## config.mk

```make
export PLATFORM = asap7
export DESIGN_NAME = mem_port_arbiter
export DESIGN_NICKNAME = d
export VERILOG_FILES = /design/src/rtl/mem_port_arbiter.sv
export SDC_FILE = /design/constraint.sdc
export NUM_CORES = 1
export LEC_CHECK = 0
export BUFFER_PORTS_ARGS = -buffer_cell BUFx2_ASAP7_75t_R
export CELL_PAD_IN_SITES_DETAIL_PLACEMENT = 1
export CELL_PAD_IN_SITES_GLOBAL_PLACEMENT = 1
export CORE_AREA = 1.5 1.5 18.4 18.6
export CORNER = TC
export DETAILED_ROUTE_END_ITERATION = 10
export DIE_AREA = 0 0 19.9 20.1
export HOLD_SLACK_MARGIN = 3.0
export PLACE_DENSITY = 0.84
export SYNTH_ARGS = -nofsm -noshare
export SYNTH_HDL_FRONTEND = slang
export SYNTH_SLANG_ARGS = --single-unit
export TNS_END_PERCENT = 10
```

## constraint.sdc

```tcl
# times in ps, capacitances in fF
create_clock -name clk -period 260 [get_ports clk]
set_clock_uncertainty 5 [all_clocks]
set_input_delay 13 -clock clk [delete_from_list [all_inputs] [get_ports clk]]
set_output_delay 13 -clock clk [all_outputs]
set_load 1 [all_outputs]
```

## src/rtl/mem_port_arbiter.sv

```systemverilog
// mem_port_arbiter: two-master arbiter and sequencer for the shared
// instruction/data memory of the multicycle RV32 core.
//
// Ports
//   clk, reset            : rising-edge clock, synchronous active-low reset
//   mX_req/we/addr/wdata  : master X command (X = 0 core, 1 auxiliary)
//   mX_gnt, mX_done       : one-cycle accept / completion pulses
//   mX_rdata              : per-port read data, held until next read done
//   mem_en/we/addr/wdata  : registered command to the memory
//   mem_rdata             : memory read data, valid MEM_LAT cycles after mem_en
//
// Build option: define ARB_ROUND_ROBIN_EN for round-robin tie breaking;
// otherwise port 0 has fixed priority.

module mem_port_arbiter #(
   parameter int AW      = 32,
   parameter int DW      = 32,
   parameter int MEM_LAT = 1
) (
   input  logic          clk,
   input  logic          reset,
   input  logic          m0_req,
   input  logic          m0_we,
   input  logic [AW-1:0] m0_addr,
   input  logic [DW-1:0] m0_wdata,
   output logic          m0_gnt,
   output logic          m0_done,
   output logic [DW-1:0] m0_rdata,
   input  logic          m1_req,
   input  logic          m1_we,
   input  logic [AW-1:0] m1_addr,
   input  logic [DW-1:0] m1_wdata,
   output logic          m1_gnt,
   output logic          m1_done,
   output logic [DW-1:0] m1_rdata,
   output logic          mem_en,
   output logic          mem_we,
   output logic [AW-1:0] mem_addr,
   output logic [DW-1:0] mem_wdata,
   input  logic [DW-1:0] mem_rdata
);

   typedef enum logic [1:0] {
      IDLE,
      ISSUE,
      WAIT,
      RESP
   } state_t;

   state_t     state;
   state_t     state_nxt;
   logic       owner;
   logic       pick;
   logic       we_q;
   logic [2:0] cnt;

   // Winner when at least one request is pending in IDLE.
   // owner doubles as the last-grant register.
`ifdef ARB_ROUND_ROBIN_EN
   always_comb begin
      pick = 1'b0;
      if (m0_req && m1_req)
         pick = ~owner;
      else
         pick = m1_req;
   end
`else
   always_comb begin
      pick = 1'b0;
      pick = ~m0_req;
   end
`endif

   always_comb begin
      state_nxt = state;
      unique case (state)
         IDLE:  if (m0_req || m1_req) state_nxt = ISSUE;
         ISSUE: state_nxt = WAIT;
         WAIT:  if (cnt == 3'd0) state_nxt = RESP;
         RESP:  state_nxt = IDLE;
         default: state_nxt = IDLE;
      endcase
   end

   always_ff @(posedge clk) begin
      if (!reset) begin
         state     <= IDLE;
         owner     <= 1'b1;
         we_q      <= 1'b0;
         cnt       <= 3'd0;
         mem_addr  <= '0;
         mem_wdata <= '0;
         m0_rdata  <= '0;
         m1_rdata  <= '0;
      end else begin
         state <= state_nxt;
         unique case (state)
            IDLE: begin
               if (m0_req || m1_req) begin
                  owner     <= pick;
                  we_q      <= pick ? m1_we    : m0_we;
                  mem_addr  <= pick ? m1_addr  : m0_addr;
                  mem_wdata <= pick ? m1_wdata : m0_wdata;
               end
            end
            ISSUE: cnt <= 3'(MEM_LAT - 1);
            WAIT: begin
               // cnt reaches 0 in the cycle mem_rdata is valid
               if (cnt == 3'd0) begin
                  if (!we_q) begin
                     if (owner)
                        m1_rdata <= mem_rdata;
                     else
                        m0_rdata <= mem_rdata;
                  end
               end else begin
                  cnt <= cnt - 3'd1;
               end
            end
            RESP: ;
            default: ;
         endcase
      end
   end

   assign mem_en  = (state == ISSUE);
   assign mem_we  = mem_en & we_q;
   assign m0_gnt  = mem_en & ~owner;
   assign m1_gnt  = mem_en & owner;
   assign m0_done = (state == RESP) & ~owner;
   assign m1_done = (state == RESP) & owner;

endmodule

```

==> metrics.csv, run 1 <==
stage,metric,value,unit
cells_and_area,area occupied by multi-input gates,40.9,um^2
placed_design,Final HPWL DP,2090,um
critical_path,Crit Path Max Fanout,23,
critical_path,Max stage delay on crit path,70,ps
placed_design,RePlAce Congestion,0.568,
logic_synthesis,Cell variety after synth,20,
logic_synthesis,mapped cell area,92.1,um^2
detailed_routing,routed wire length,3740,um
global_routing,GR M2 Demand/Resource,0.195,
cells_and_area,final core occ,0.519,
critical_path,R2R Path Start,state[0]$_SDFFE_PN0P_,
timing,final setup fails,4,
timing,Slew Limit Headroom,0.471,
global_routing,gr busiest metal,M3,
status,violated checks,setup timing,
detailed_routing,vias per cell,6.45,
timing,pin slew with the least headroom to its limit,169,ps
timing,Tcrit/Tclk final,1.02,
placed_design,IO Port Bufs,299,
critical_path,register-to-register setup slack,-4,ps
global_routing,global-route wire length before repair,5080,um
detailed_routing,M4 WL,510,um
detailed_routing,Via Count,9714,
timing,"Slew Viols, Final",0,
timing,fmax,3780,MHz
global_routing,gr usage total,0.100,
hold_path,hold wc startpoint,m0_req,
detailed_routing,post-DR wirelength/cell,2.48,um
power,Int Power,1.48,mW
timing,final number of hold-violating endpoints,0,
detailed_routing,remaining antenna violation count after routing,0,
clock_network,TritonCTS clock tree,done,
logic_synthesis,sequential share of the synthesized area,0.427,
timing,Final Critical Period,264,ps
timing,final setup margin,-4.27,ps
power,Leak,141,nW
power,P per Cell Area,14100,nW/um^2
power,Worst VDD drop,4520,uV
die,Die Width,19.9,um
global_routing,number of global-route vias before repair,9163,
hold_path,Worst Hold Class,in -> reg,
clock_network,H-tree Lvls,4,
cells_and_area,area grow syn2layout,59.0,%
power,combinational power share,0.265,
critical_path,worst-case reg-to-reg path depth,5,
critical_path,crit path DAT,328,ps
cells_and_area,antenna cells,0,
critical_path,WP data required,324,ps
die,num rows,62,
clock_network,TritonCTS Buffers,17,
die,Core ar.,282,um^2
placed_design,Setup WS pre-CTS,0.993,ps
power,Reg power frac,0.372,
cells_and_area,FF+latch area,39.4,um^2
global_routing,global route overflow,0,
detailed_routing,M3 wire len,1810,um
detailed_routing,wl on M2,1260,um
detailed_routing,DRT iter0 DRCs,226,
power,Clock power frac,0.364,
clock_network,Clock transition at path regs,17,ps
critical_path,Crit-path slowest cell,DFFHQNx1,
cells_and_area,"most common cell after layout, fill and taps aside",BUFx2,
cells_and_area,Final Non-Filler Cells,1505,
critical_path,Crit Reg-Reg Endpoint,mem_addr[13]$_SDFFE_PN0P_,
die,chip height,20.1,um
detailed_routing,Pre-antenna DRT Iters,3,
logic_synthesis,Syn Nets,915,
hold_path,Hold Crit Depth,3,
critical_path,critical path endpoint category,flop,
critical_path,cells along the critical path,"AND2x2, OAI21x1, BUFx6f, NAND2x1, OA211x2",
hold_path,hold endpoint,mem_wdata[29]$_SDFFE_PN0P_,
die,die area,400,um^2
power,Sw Ratio,0.284,
power,P_sw,0.587,mW
clock_network,Root Driver,BUFx4,
cells_and_area,fillers,2138,
logic_synthesis,Synth Register Bits,135,
clock_network,clock sinks,135,
logic_synthesis,syn_area_per_cell,0.123,um^2
clock_network,worst skew pair latency,84,ps
die,Initial Util,0.327,
logic_synthesis,number of synthesis warnings,1,
die,io pins,300,
timing,hold slack,5.86,ps
clock_network,clock tree buffer depth,2,
flow_run,max-cap violations,0,
cells_and_area,share of cells above drive strength 1,0.651,
detailed_routing,DRC errors left,0,
status,status,"complete, but fails checks",
placed_design,Inst Count DP,1154,
cells_and_area,Nets,1534,
global_routing,GRT M3 Usage,0.201,
timing,RSZ-0062 raised after global routing,yes,
critical_path,Startpoint Class,flop,
logic_synthesis,Gate Count Post-Synth,749,
critical_path,worst setup path class,reg -> reg,
global_routing,largest net degree at the start of global routing,136,
global_routing,M4 usage,0.0642,
power,Final Power,2.07,mW
cells_and_area,"commonest non-fill, non-tap cells in the layout","BUFx2 (612), DFFHQNx1 (135), INVx1 (134)",
-- power groups by stage --
stage	clock network (mW)	logic, mW	registers (mW)
floorplan	0	0.285	0.779
CTS	0.754	0.502	0.765
global placement	0	0.428	0.784
global route	0.776	0.572	0.770
finish	0.751	0.546	0.768
detailed placement	0	0.434	0.784
-- worst max-delay path by stage --
stage / start / to / slack, ps / cells past startpoint
finish: state[0]$_SDFFE_PN0P_ / mem_addr[13]$_SDFFE_PN0P_ / -4 / 5
global placement: state[0]$_SDFFE_PN0P_ / mem_wdata[21]$_SDFFE_PN0P_ / 6 / 5
floorplan: state[0]$_SDFFE_PN0P_ / m1_rdata[23]$_SDFFE_PN0P_ / 7 / 6
global route: state[1]$_SDFFE_PN0P_ / m1_done / -11 / 4
CTS: state[0]$_SDFFE_PN0P_ / m1_done / -3 / 4
detailed placement: state[0]$_SDFFE_PN0P_ / mem_addr[14]$_SDFFE_PN0P_ / 1 / 5
-- cell usage after synthesis --
cell type | count | area [um^2]
INVx1 | 136 | 5.95
DFFHQNx1 | 135 | 39.4
NAND2x1 | 132 | 11.5
OA211x2 | 132 | 15.4
AND2x2 | 70 | 6.12
AO21x1 | 66 | 5.77
BUFx2 | 38 | 2.77
BUFx3 | 7 | 0.612
BUFx12f | 6 | 1.57
BUFx6f | 6 | 0.875
AND3x1 | 4 | 0.350
OA21x2 | 4 | 0.408
NOR2x1 | 3 | 0.262
OAI21x1 | 2 | 0.233
OR3x1 | 2 | 0.175
OR5x1 | 2 | 0.233
AND4x1 | 1 | 0.102
AO22x1 | 1 | 0.131
AOI21x1 | 1 | 0.117
INVx4 | 1 | 0.0875
-- state kept, by name, indices dropped and copies added, names as in the netlist --
register,count
cnt,3
state,2
owner,1
we_q,1
m1_rdata,32
mem_addr,32
mem_wdata,32
m0_rdata,32
-- final cells by class --
type	count	area share
repair buffers	657	0.341
well taps	124	0.0247
clock inverters	10	0.00886
inverters	137	0.0414
flip-flops and latches	135	0.269
clock buffers	22	0.0358
multi-input cells	420	0.279
-- repair_timing --
action | CTS | global route
pin swaps | 1 | 7
resized for setup | 2 | 8
endpoints found under the setup margin | 4 | 54
hold buffers | 239 | 78
hold endpoints to repair | 132 | 36
setup buffers | 0 | 2
-- per-stage QoR --
step | setup TNS [ps] | instance area (um^2)
CTS | -3.93 | 140
global route | -191 | 146
detailed placement | 0 | 116
floorplan | 0 | 92.1
global placement | 0 | 116
finish | -7.58 | 146
-- critical path: cells and delay by family, from the launching register on --
kind	cells	cell delay (ps)
DFF	1	70
AOI/OAI and AO/OA	2	70
and+or+nand+nor	2	53
buffers and inverters	1	45
-- layer usage --
layer | part of all wire | vias to the layer above
M5 | 0.041 | 0
M2 | 0.34 | 5173
M3 | 0.48 | 748
M6 | 0 | 0
M4 | 0.14 | 138
M7 | 0 | -
M1 | - | 3655
-- cells by family (layout without fill, tap and decap cells) --
kind of cell	Yosys count	in the layout	share of synthesized area
AO/OA/AOI/OAI	206	206	0.240
buffers and inverters	194	826	0.129
flip-flops	135	135	0.427
AND/OR/NAND/NOR	214	214	0.204
Power figures use the tool's default switching activity.
==> inputs of run 2 (changes only) <==
- CORE_AREA: 1.5 1.5 18.4 18.6 -> 1.5 1.5 16.8 17
- CTS_CLUSTER_DIAMETER: unset -> 15
- DIE_AREA: 0 0 19.9 20.1 -> 0 0 18.3 18.5
- PLACE_DENSITY: 0.84 -> 0.95
- clock period: 260 -> 307 ps (I/O delays scaled with it)
==> run 2 against run 1 <==
The run now ends clean; fmax is 11% lower; first-iteration DRC count is 22% lower; routed wire length is 13% higher; sequential cell count stayed put; critical path depth is 1 higher; sequential share of layout area is 0.35 points higher.
==> metrics.csv, run 2 (synthesis gave the netlist of run 1 again) <==
stage,metric,value,unit
status,status,completed,
cells_and_area,"most common cell after layout, fill and taps aside",BUFx2,
clock_network,TritonCTS Buffers,17,
critical_path,Max stage delay on crit path,73,ps
timing,RSZ-0062 raised after global routing,no,
clock_network,clock sinks,135,
global_routing,gr usage total,0.128,
clock_network,TritonCTS clock tree,done,
critical_path,Crit Path Max Fanout,46,
flow_run,max-cap violations,0,
die,num rows,56,
critical_path,Setup crit start,state[0]$_SDFFE_PN0P_,
critical_path,cells along the critical path,"INVx4, OR5x1, BUFx6f, NAND2x1, OA211x2, BUFx2",
global_routing,number of global-route vias before repair,9218,
timing,Slew Limit Headroom,0.593,
timing,Tcrit/Tclk final,0.963,
power,Int Power,1.24,mW
hold_path,Worst Hold Class,in -> reg,
detailed_routing,Via Count,9866,
placed_design,Setup WS pre-CTS,29.5,ps
timing,final setup margin,11.2,ps
cells_and_area,antenna cells,0,
placed_design,Final HPWL DP,2030,um
timing,"Slew Viols, Final",0,
detailed_routing,Pre-antenna DRT Iters,4,
detailed_routing,remaining antenna violation count after routing,0,
critical_path,critical path endpoint category,flop,
detailed_routing,vias per cell,6.65,
timing,fmax,3380,MHz
clock_network,H-tree Lvls,4,
critical_path,WP data required,372,ps
timing,pin slew with the least headroom to its limit,130,ps
die,Die Width,18.3,um
power,Leak,138,nW
power,Final Power,1.75,mW
cells_and_area,share of cells above drive strength 1,0.652,
clock_network,worst skew pair latency,85,ps
detailed_routing,DRT iter0 DRCs,176,
global_routing,global route overflow,0,
timing,final setup fails,0,
critical_path,worst setup path class,reg -> reg,
timing,setup TNS,0,ps
timing,Final Critical Period,296,ps
critical_path,Startpoint Class,flop,
critical_path,crit path DAT,361,ps
power,P_sw,0.505,mW
clock_network,Clock transition at path regs,18,ps
global_routing,largest net degree at the start of global routing,79,
critical_path,CP Buf/Inv Count,3,
cells_and_area,Nets,1525,
power,Reg power frac,0.376,
timing,final number of hold-violating endpoints,0,
critical_path,"CP delay by family, top",simple AND/OR/NAND/NOR gates,
clock_network,Root Driver,BUFx4,
placed_design,RePlAce Congestion,0.571,
cells_and_area,final core occ,0.626,
die,chip height,18.5,um
hold_path,hold wc startpoint,m0_wdata[11],
detailed_routing,DRC errors left,0,
power,Worst VDD drop,4130,uV
power,combinational power share,0.266,
die,die area,339,um^2
cells_and_area,"commonest non-fill, non-tap cells in the layout","BUFx2 (630), INVx1 (134), DFFHQNx1 (134)",
cells_and_area,area grow syn2layout,57.0,%
power,Clock power frac,0.358,
clock_network,clock tree buffer depth,2,
critical_path,Crit-path slowest cell,DFFHQNx2,
die,Core ar.,231,um^2
detailed_routing,routed wire length,4230,um
detailed_routing,post-DR wirelength/cell,2.85,um
placed_design,IO Port Bufs,299,
critical_path,R2R Path Start,state[0]$_SDFFE_PN0P_,
die,Initial Util,0.399,
die,io pins,300,
power,Sw Ratio,0.289,
global_routing,global-route wire length before repair,5440,um
power,P per Cell Area,12100,nW/um^2
run 2: cell count changes in the layout (fill, tap and decap cells not counted), sizes merged:
cell / before / now
BUF: 679 / 672
INV: 146 / 144
run 2: cell type report:
cell class | count | area (um^2)
Fill cell | 1921 | 86.5
Inverter | 137 | 6.07
Timing Repair Buffer | 648 | 48.3
Clock inverter | 8 | 1.01
Sequential cell | 135 | 39.4
Multi-Input combinational cell | 420 | 41.1
Tap cell | 112 | 3.27
Clock buffer | 24 | 5.37
run 2: stage by stage:
step	std cells	hold slack (ps)	instance area, um^2
floorplan	749	19.1	92.1
global placement	1116	42.8	113
detailed placement	1116	42.8	113
CTS	1379	-25.3	136
global route	1484	4.56	145
finish	1484	8.71	145
run 2: timing repair:
| action | 4_1_cts | 5_1_grt |
|---|---|---|
| gates resized for setup | 0 | 8 |
| endpoints found under the setup margin | 0 | 28 |
| setup buffers | 0 | 5 |
| hold endpoints to repair | 135 | 33 |
| hold buffers | 231 | 99 |
run 2: final timing paths:
kind              slack, ps  cells past startpoint                          to
setup / recovery         11                      6   m1_rdata[24]$_SDFFE_PN0P_
hold / removal            9                      5  mem_wdata[11]$_SDFFE_PN0P_
setup reg to reg         11                      6   m1_rdata[24]$_SDFFE_PN0P_
hold reg to reg          74                      2         cnt[2]$_SDFFE_PN0P_
run 2: worst reg2reg max path, stage by stage, from the launching register on:
cell and delay (ps):
DFFHQNx2 73, INVx4 16, OR5x1 53, BUFx6f 34, NAND2x1 51, OA211x2 30
BUFx2 19
run 2: routing by layer:
metal	part of all wire	wire [um]	track usage	up-vias
M3	0.49	2060	0.257	912
M5	0.047	200	0.0424	0
M7	0	0	0	-
M6	0	0	0.00216	0
M2	0.32	1350	0.241	5165
M4	0.15	626	0.0846	152
M1	-	-	-	3637
run 2: power by group through the flow:
stage               clock network, mW  logic [mW]  registers [mW]
finish                          0.626       0.466           0.657
global route                    0.641       0.481           0.658
CTS                             0.623       0.406           0.649
detailed placement                  0       0.351           0.665
global placement                    0       0.345           0.664
floorplan                           0       0.242           0.660
==> inputs of run 3 (changes only) <==
- ABC_AREA: unset -> 0
- GPL_TIMING_DRIVEN: unset -> 1
- PLACE_DENSITY: 0.95 -> 0.85
==> run 3 against run 2 <==
The run now ends with setup timing unresolved; sequential power hardly changed; largest cell class unchanged; sequential cell count stayed put; count of clock-buffer cells in the layout is 3 lower; fmax is 6.4% lower; worst setup slack worse by 20 ps; first-iteration DRC count is 16% lower.
==> metrics.csv, run 3 (synthesis gave the netlist of run 1 again) <==
stage,metric,value,unit
status,status,"complete, but fails checks",
status,violated checks,setup timing,
critical_path,WP data required,373,ps
timing,final setup fails,6,
critical_path,crit path DAT,382,ps
timing,"Slew Viols, Final",0,
cells_and_area,"most common cell after layout, fill and taps aside",BUFx2,
placed_design,RePlAce Congestion,0.558,
timing,Slew Limit Headroom,0.554,
die,io pins,300,
detailed_routing,Via Count,9631,
die,num rows,56,
timing,RSZ-0062 raised after global routing,no,
global_routing,number of global-route vias before repair,8923,
clock_network,TritonCTS clock tree,done,
cells_and_area,area occupied by multi-input gates,41.0,um^2
detailed_routing,DRT iter0 DRCs,147,
clock_network,Root Driver,BUFx4,
clock_network,clock tree buffer depth,2,
critical_path,Startpoint Class,flop,
global_routing,global-route wire length before repair,5060,um
global_routing,largest net degree at the start of global routing,65,
detailed_routing,Pre-antenna DRT Iters,4,
power,P per Cell Area,12000,nW/um^2
cells_and_area,share of cells above drive strength 1,0.649,
global_routing,gr usage total,0.118,
critical_path,Crit Path Max Fanout,64,
critical_path,Max stage delay on crit path,75,ps
hold_path,Worst Hold Class,in -> reg,
critical_path,Crit-path slowest cell,DFFHQNx2,
placed_design,Final HPWL DP,2040,um
timing,setup TNS,-38.0,ps
clock_network,clock sinks,135,
timing,fmax,3170,MHz
cells_and_area,FF+latch area,39.4,um^2
detailed_routing,post-DR wirelength/cell,2.64,um
cells_and_area,area grow syn2layout,57.5,%
detailed_routing,remaining antenna violation count after routing,0,
clock_network,Clock transition at path regs,22,ps
placed_design,DP Area,113,um^2
cells_and_area,Nets,1522,
detailed_routing,routed wire length,3900,um
detailed_routing,vias per cell,6.50,
die,die area,339,um^2
die,chip height,18.5,um
timing,Final Critical Period,316,ps
flow_run,max-cap violations,0,
timing,final number of hold-violating endpoints,0,
detailed_routing,DRC errors left,0,
power,Leak,137,nW
clock_network,TritonCTS Buffers,17,
critical_path,critical path endpoint category,flop,
critical_path,worst setup path class,reg -> reg,
clock_network,H-tree Lvls,4,
placed_design,IO Port Bufs,299,
critical_path,CP Buf/Inv Count,3,
timing,final setup margin,-8.92,ps
clock_network,worst skew pair latency,85,ps
timing,Tcrit/Tclk final,1.03,
die,Core ar.,231,um^2
critical_path,"CP delay by family, top",simple AND/OR/NAND/NOR gates,
power,Worst VDD drop,4540,uV
timing,pin slew with the least headroom to its limit,143,ps
global_routing,global route overflow,0,
cells_and_area,fillers,1916,
die,Die Width,18.3,um
die,Initial Util,0.399,
critical_path,cells along the critical path,"INVx4, OR5x1, BUFx10, NAND2x1, OA211x2, BUFx2",
cells_and_area,cell area after layout,145,um^2
cells_and_area,antenna cells,0,
cells_and_area,"commonest non-fill, non-tap cells in the layout","BUFx2 (629), INVx1 (135), DFFHQNx1 (134)",
[run 3: cell count changes in the layout (fill, tap and decap cells not counted), moves of 2 or more]
| cell | delta |
|---|---|
| CKINVDCx5p33 | +3 |
| INVx5 | -2 |
| INVx3 | -2 |
| NAND2x1 | +3 |
| CKINVDCx6p67 | +2 |
| BUFx3 | -4 |
| NAND2x2 | -3 |
[run 3: area by class of cell]
class	instances	share of cell area
timing repair buffer	645	0.330
multi-input combinational	420	0.283
sequential	135	0.272
inverter	137	0.0417
clock buffer	21	0.0337
tap	112	0.0225
clock inverter	11	0.0178
[run 3: per-layer routing]
layer / GRT usage / wire (um) / vias up / part of all wire
M7: 0 / 0 / - / 0
M6: 0 / 0 / 0 / 0
M5: 0.0381 / 198 / 0 / 0.051
M4: 0.0770 / 493 / 160 / 0.13
M3: 0.239 / 1920 / 705 / 0.49
M2: 0.225 / 1290 / 5135 / 0.33
M1: - / - / 3631 / -
[run 3: power breakdown]
group | total (mW) | leakage (nW) | switching (mW) | internal [mW]
clock | 0.632 | 9.20 | 0.266 | 0.365
combinational | 0.452 | 97.1 | 0.204 | 0.249
sequential | 0.654 | 30.2 | 0.0473 | 0.606
[run 3: metrics by stage]
stage          worst slack (ps)   util  cells  hold WS (ps)  power, mW
2_1_floorplan              53.8      -    749          19.1      0.901
3_3_place_gp               33.4  0.490   1117          42.8       1.01
3_5_place_dp               27.6  0.490   1117          42.8       1.01
4_1_cts                    9.39  0.595   1380         -25.8       1.68
5_1_grt                    4.74  0.628   1481          3.83       1.77
6_report                  -8.92  0.628   1481          7.62       1.74
[run 3: worst paths after layout]
kind         slack [ps]                   from                        end  cells after the start
min reg2reg          75    cnt[2]$_SDFFE_PN0P_        cnt[2]$_SDFFE_PN0P_                      2
max reg2reg          -9  state[0]$_SDFFE_PN0P_  m1_rdata[23]$_SDFFE_PN0P_                      6
max                  -9  state[0]$_SDFFE_PN0P_  m1_rdata[23]$_SDFFE_PN0P_                      6
min                   8            m0_addr[11]  mem_addr[11]$_SDFFE_PN0P_                      5
[run 3: worst register-to-register path: stages (launching register included)]
cell and delay (ps):
DFFHQNx2 75, INVx4 17, OR5x1 50, BUFx10 33, NAND2x1 72, OA211x2 31, BUFx2 19
[run 3: timing repair]
| item | 4_1_cts | 5_1_grt |
|---|---|---|
| setup buffers | 0 | 1 |
| resized for setup | 0 | 4 |
| hold endpoints to repair | 131 | 36 |
| hold buffers | 231 | 99 |
| endpoints found under the setup margin | 0 | 19 |
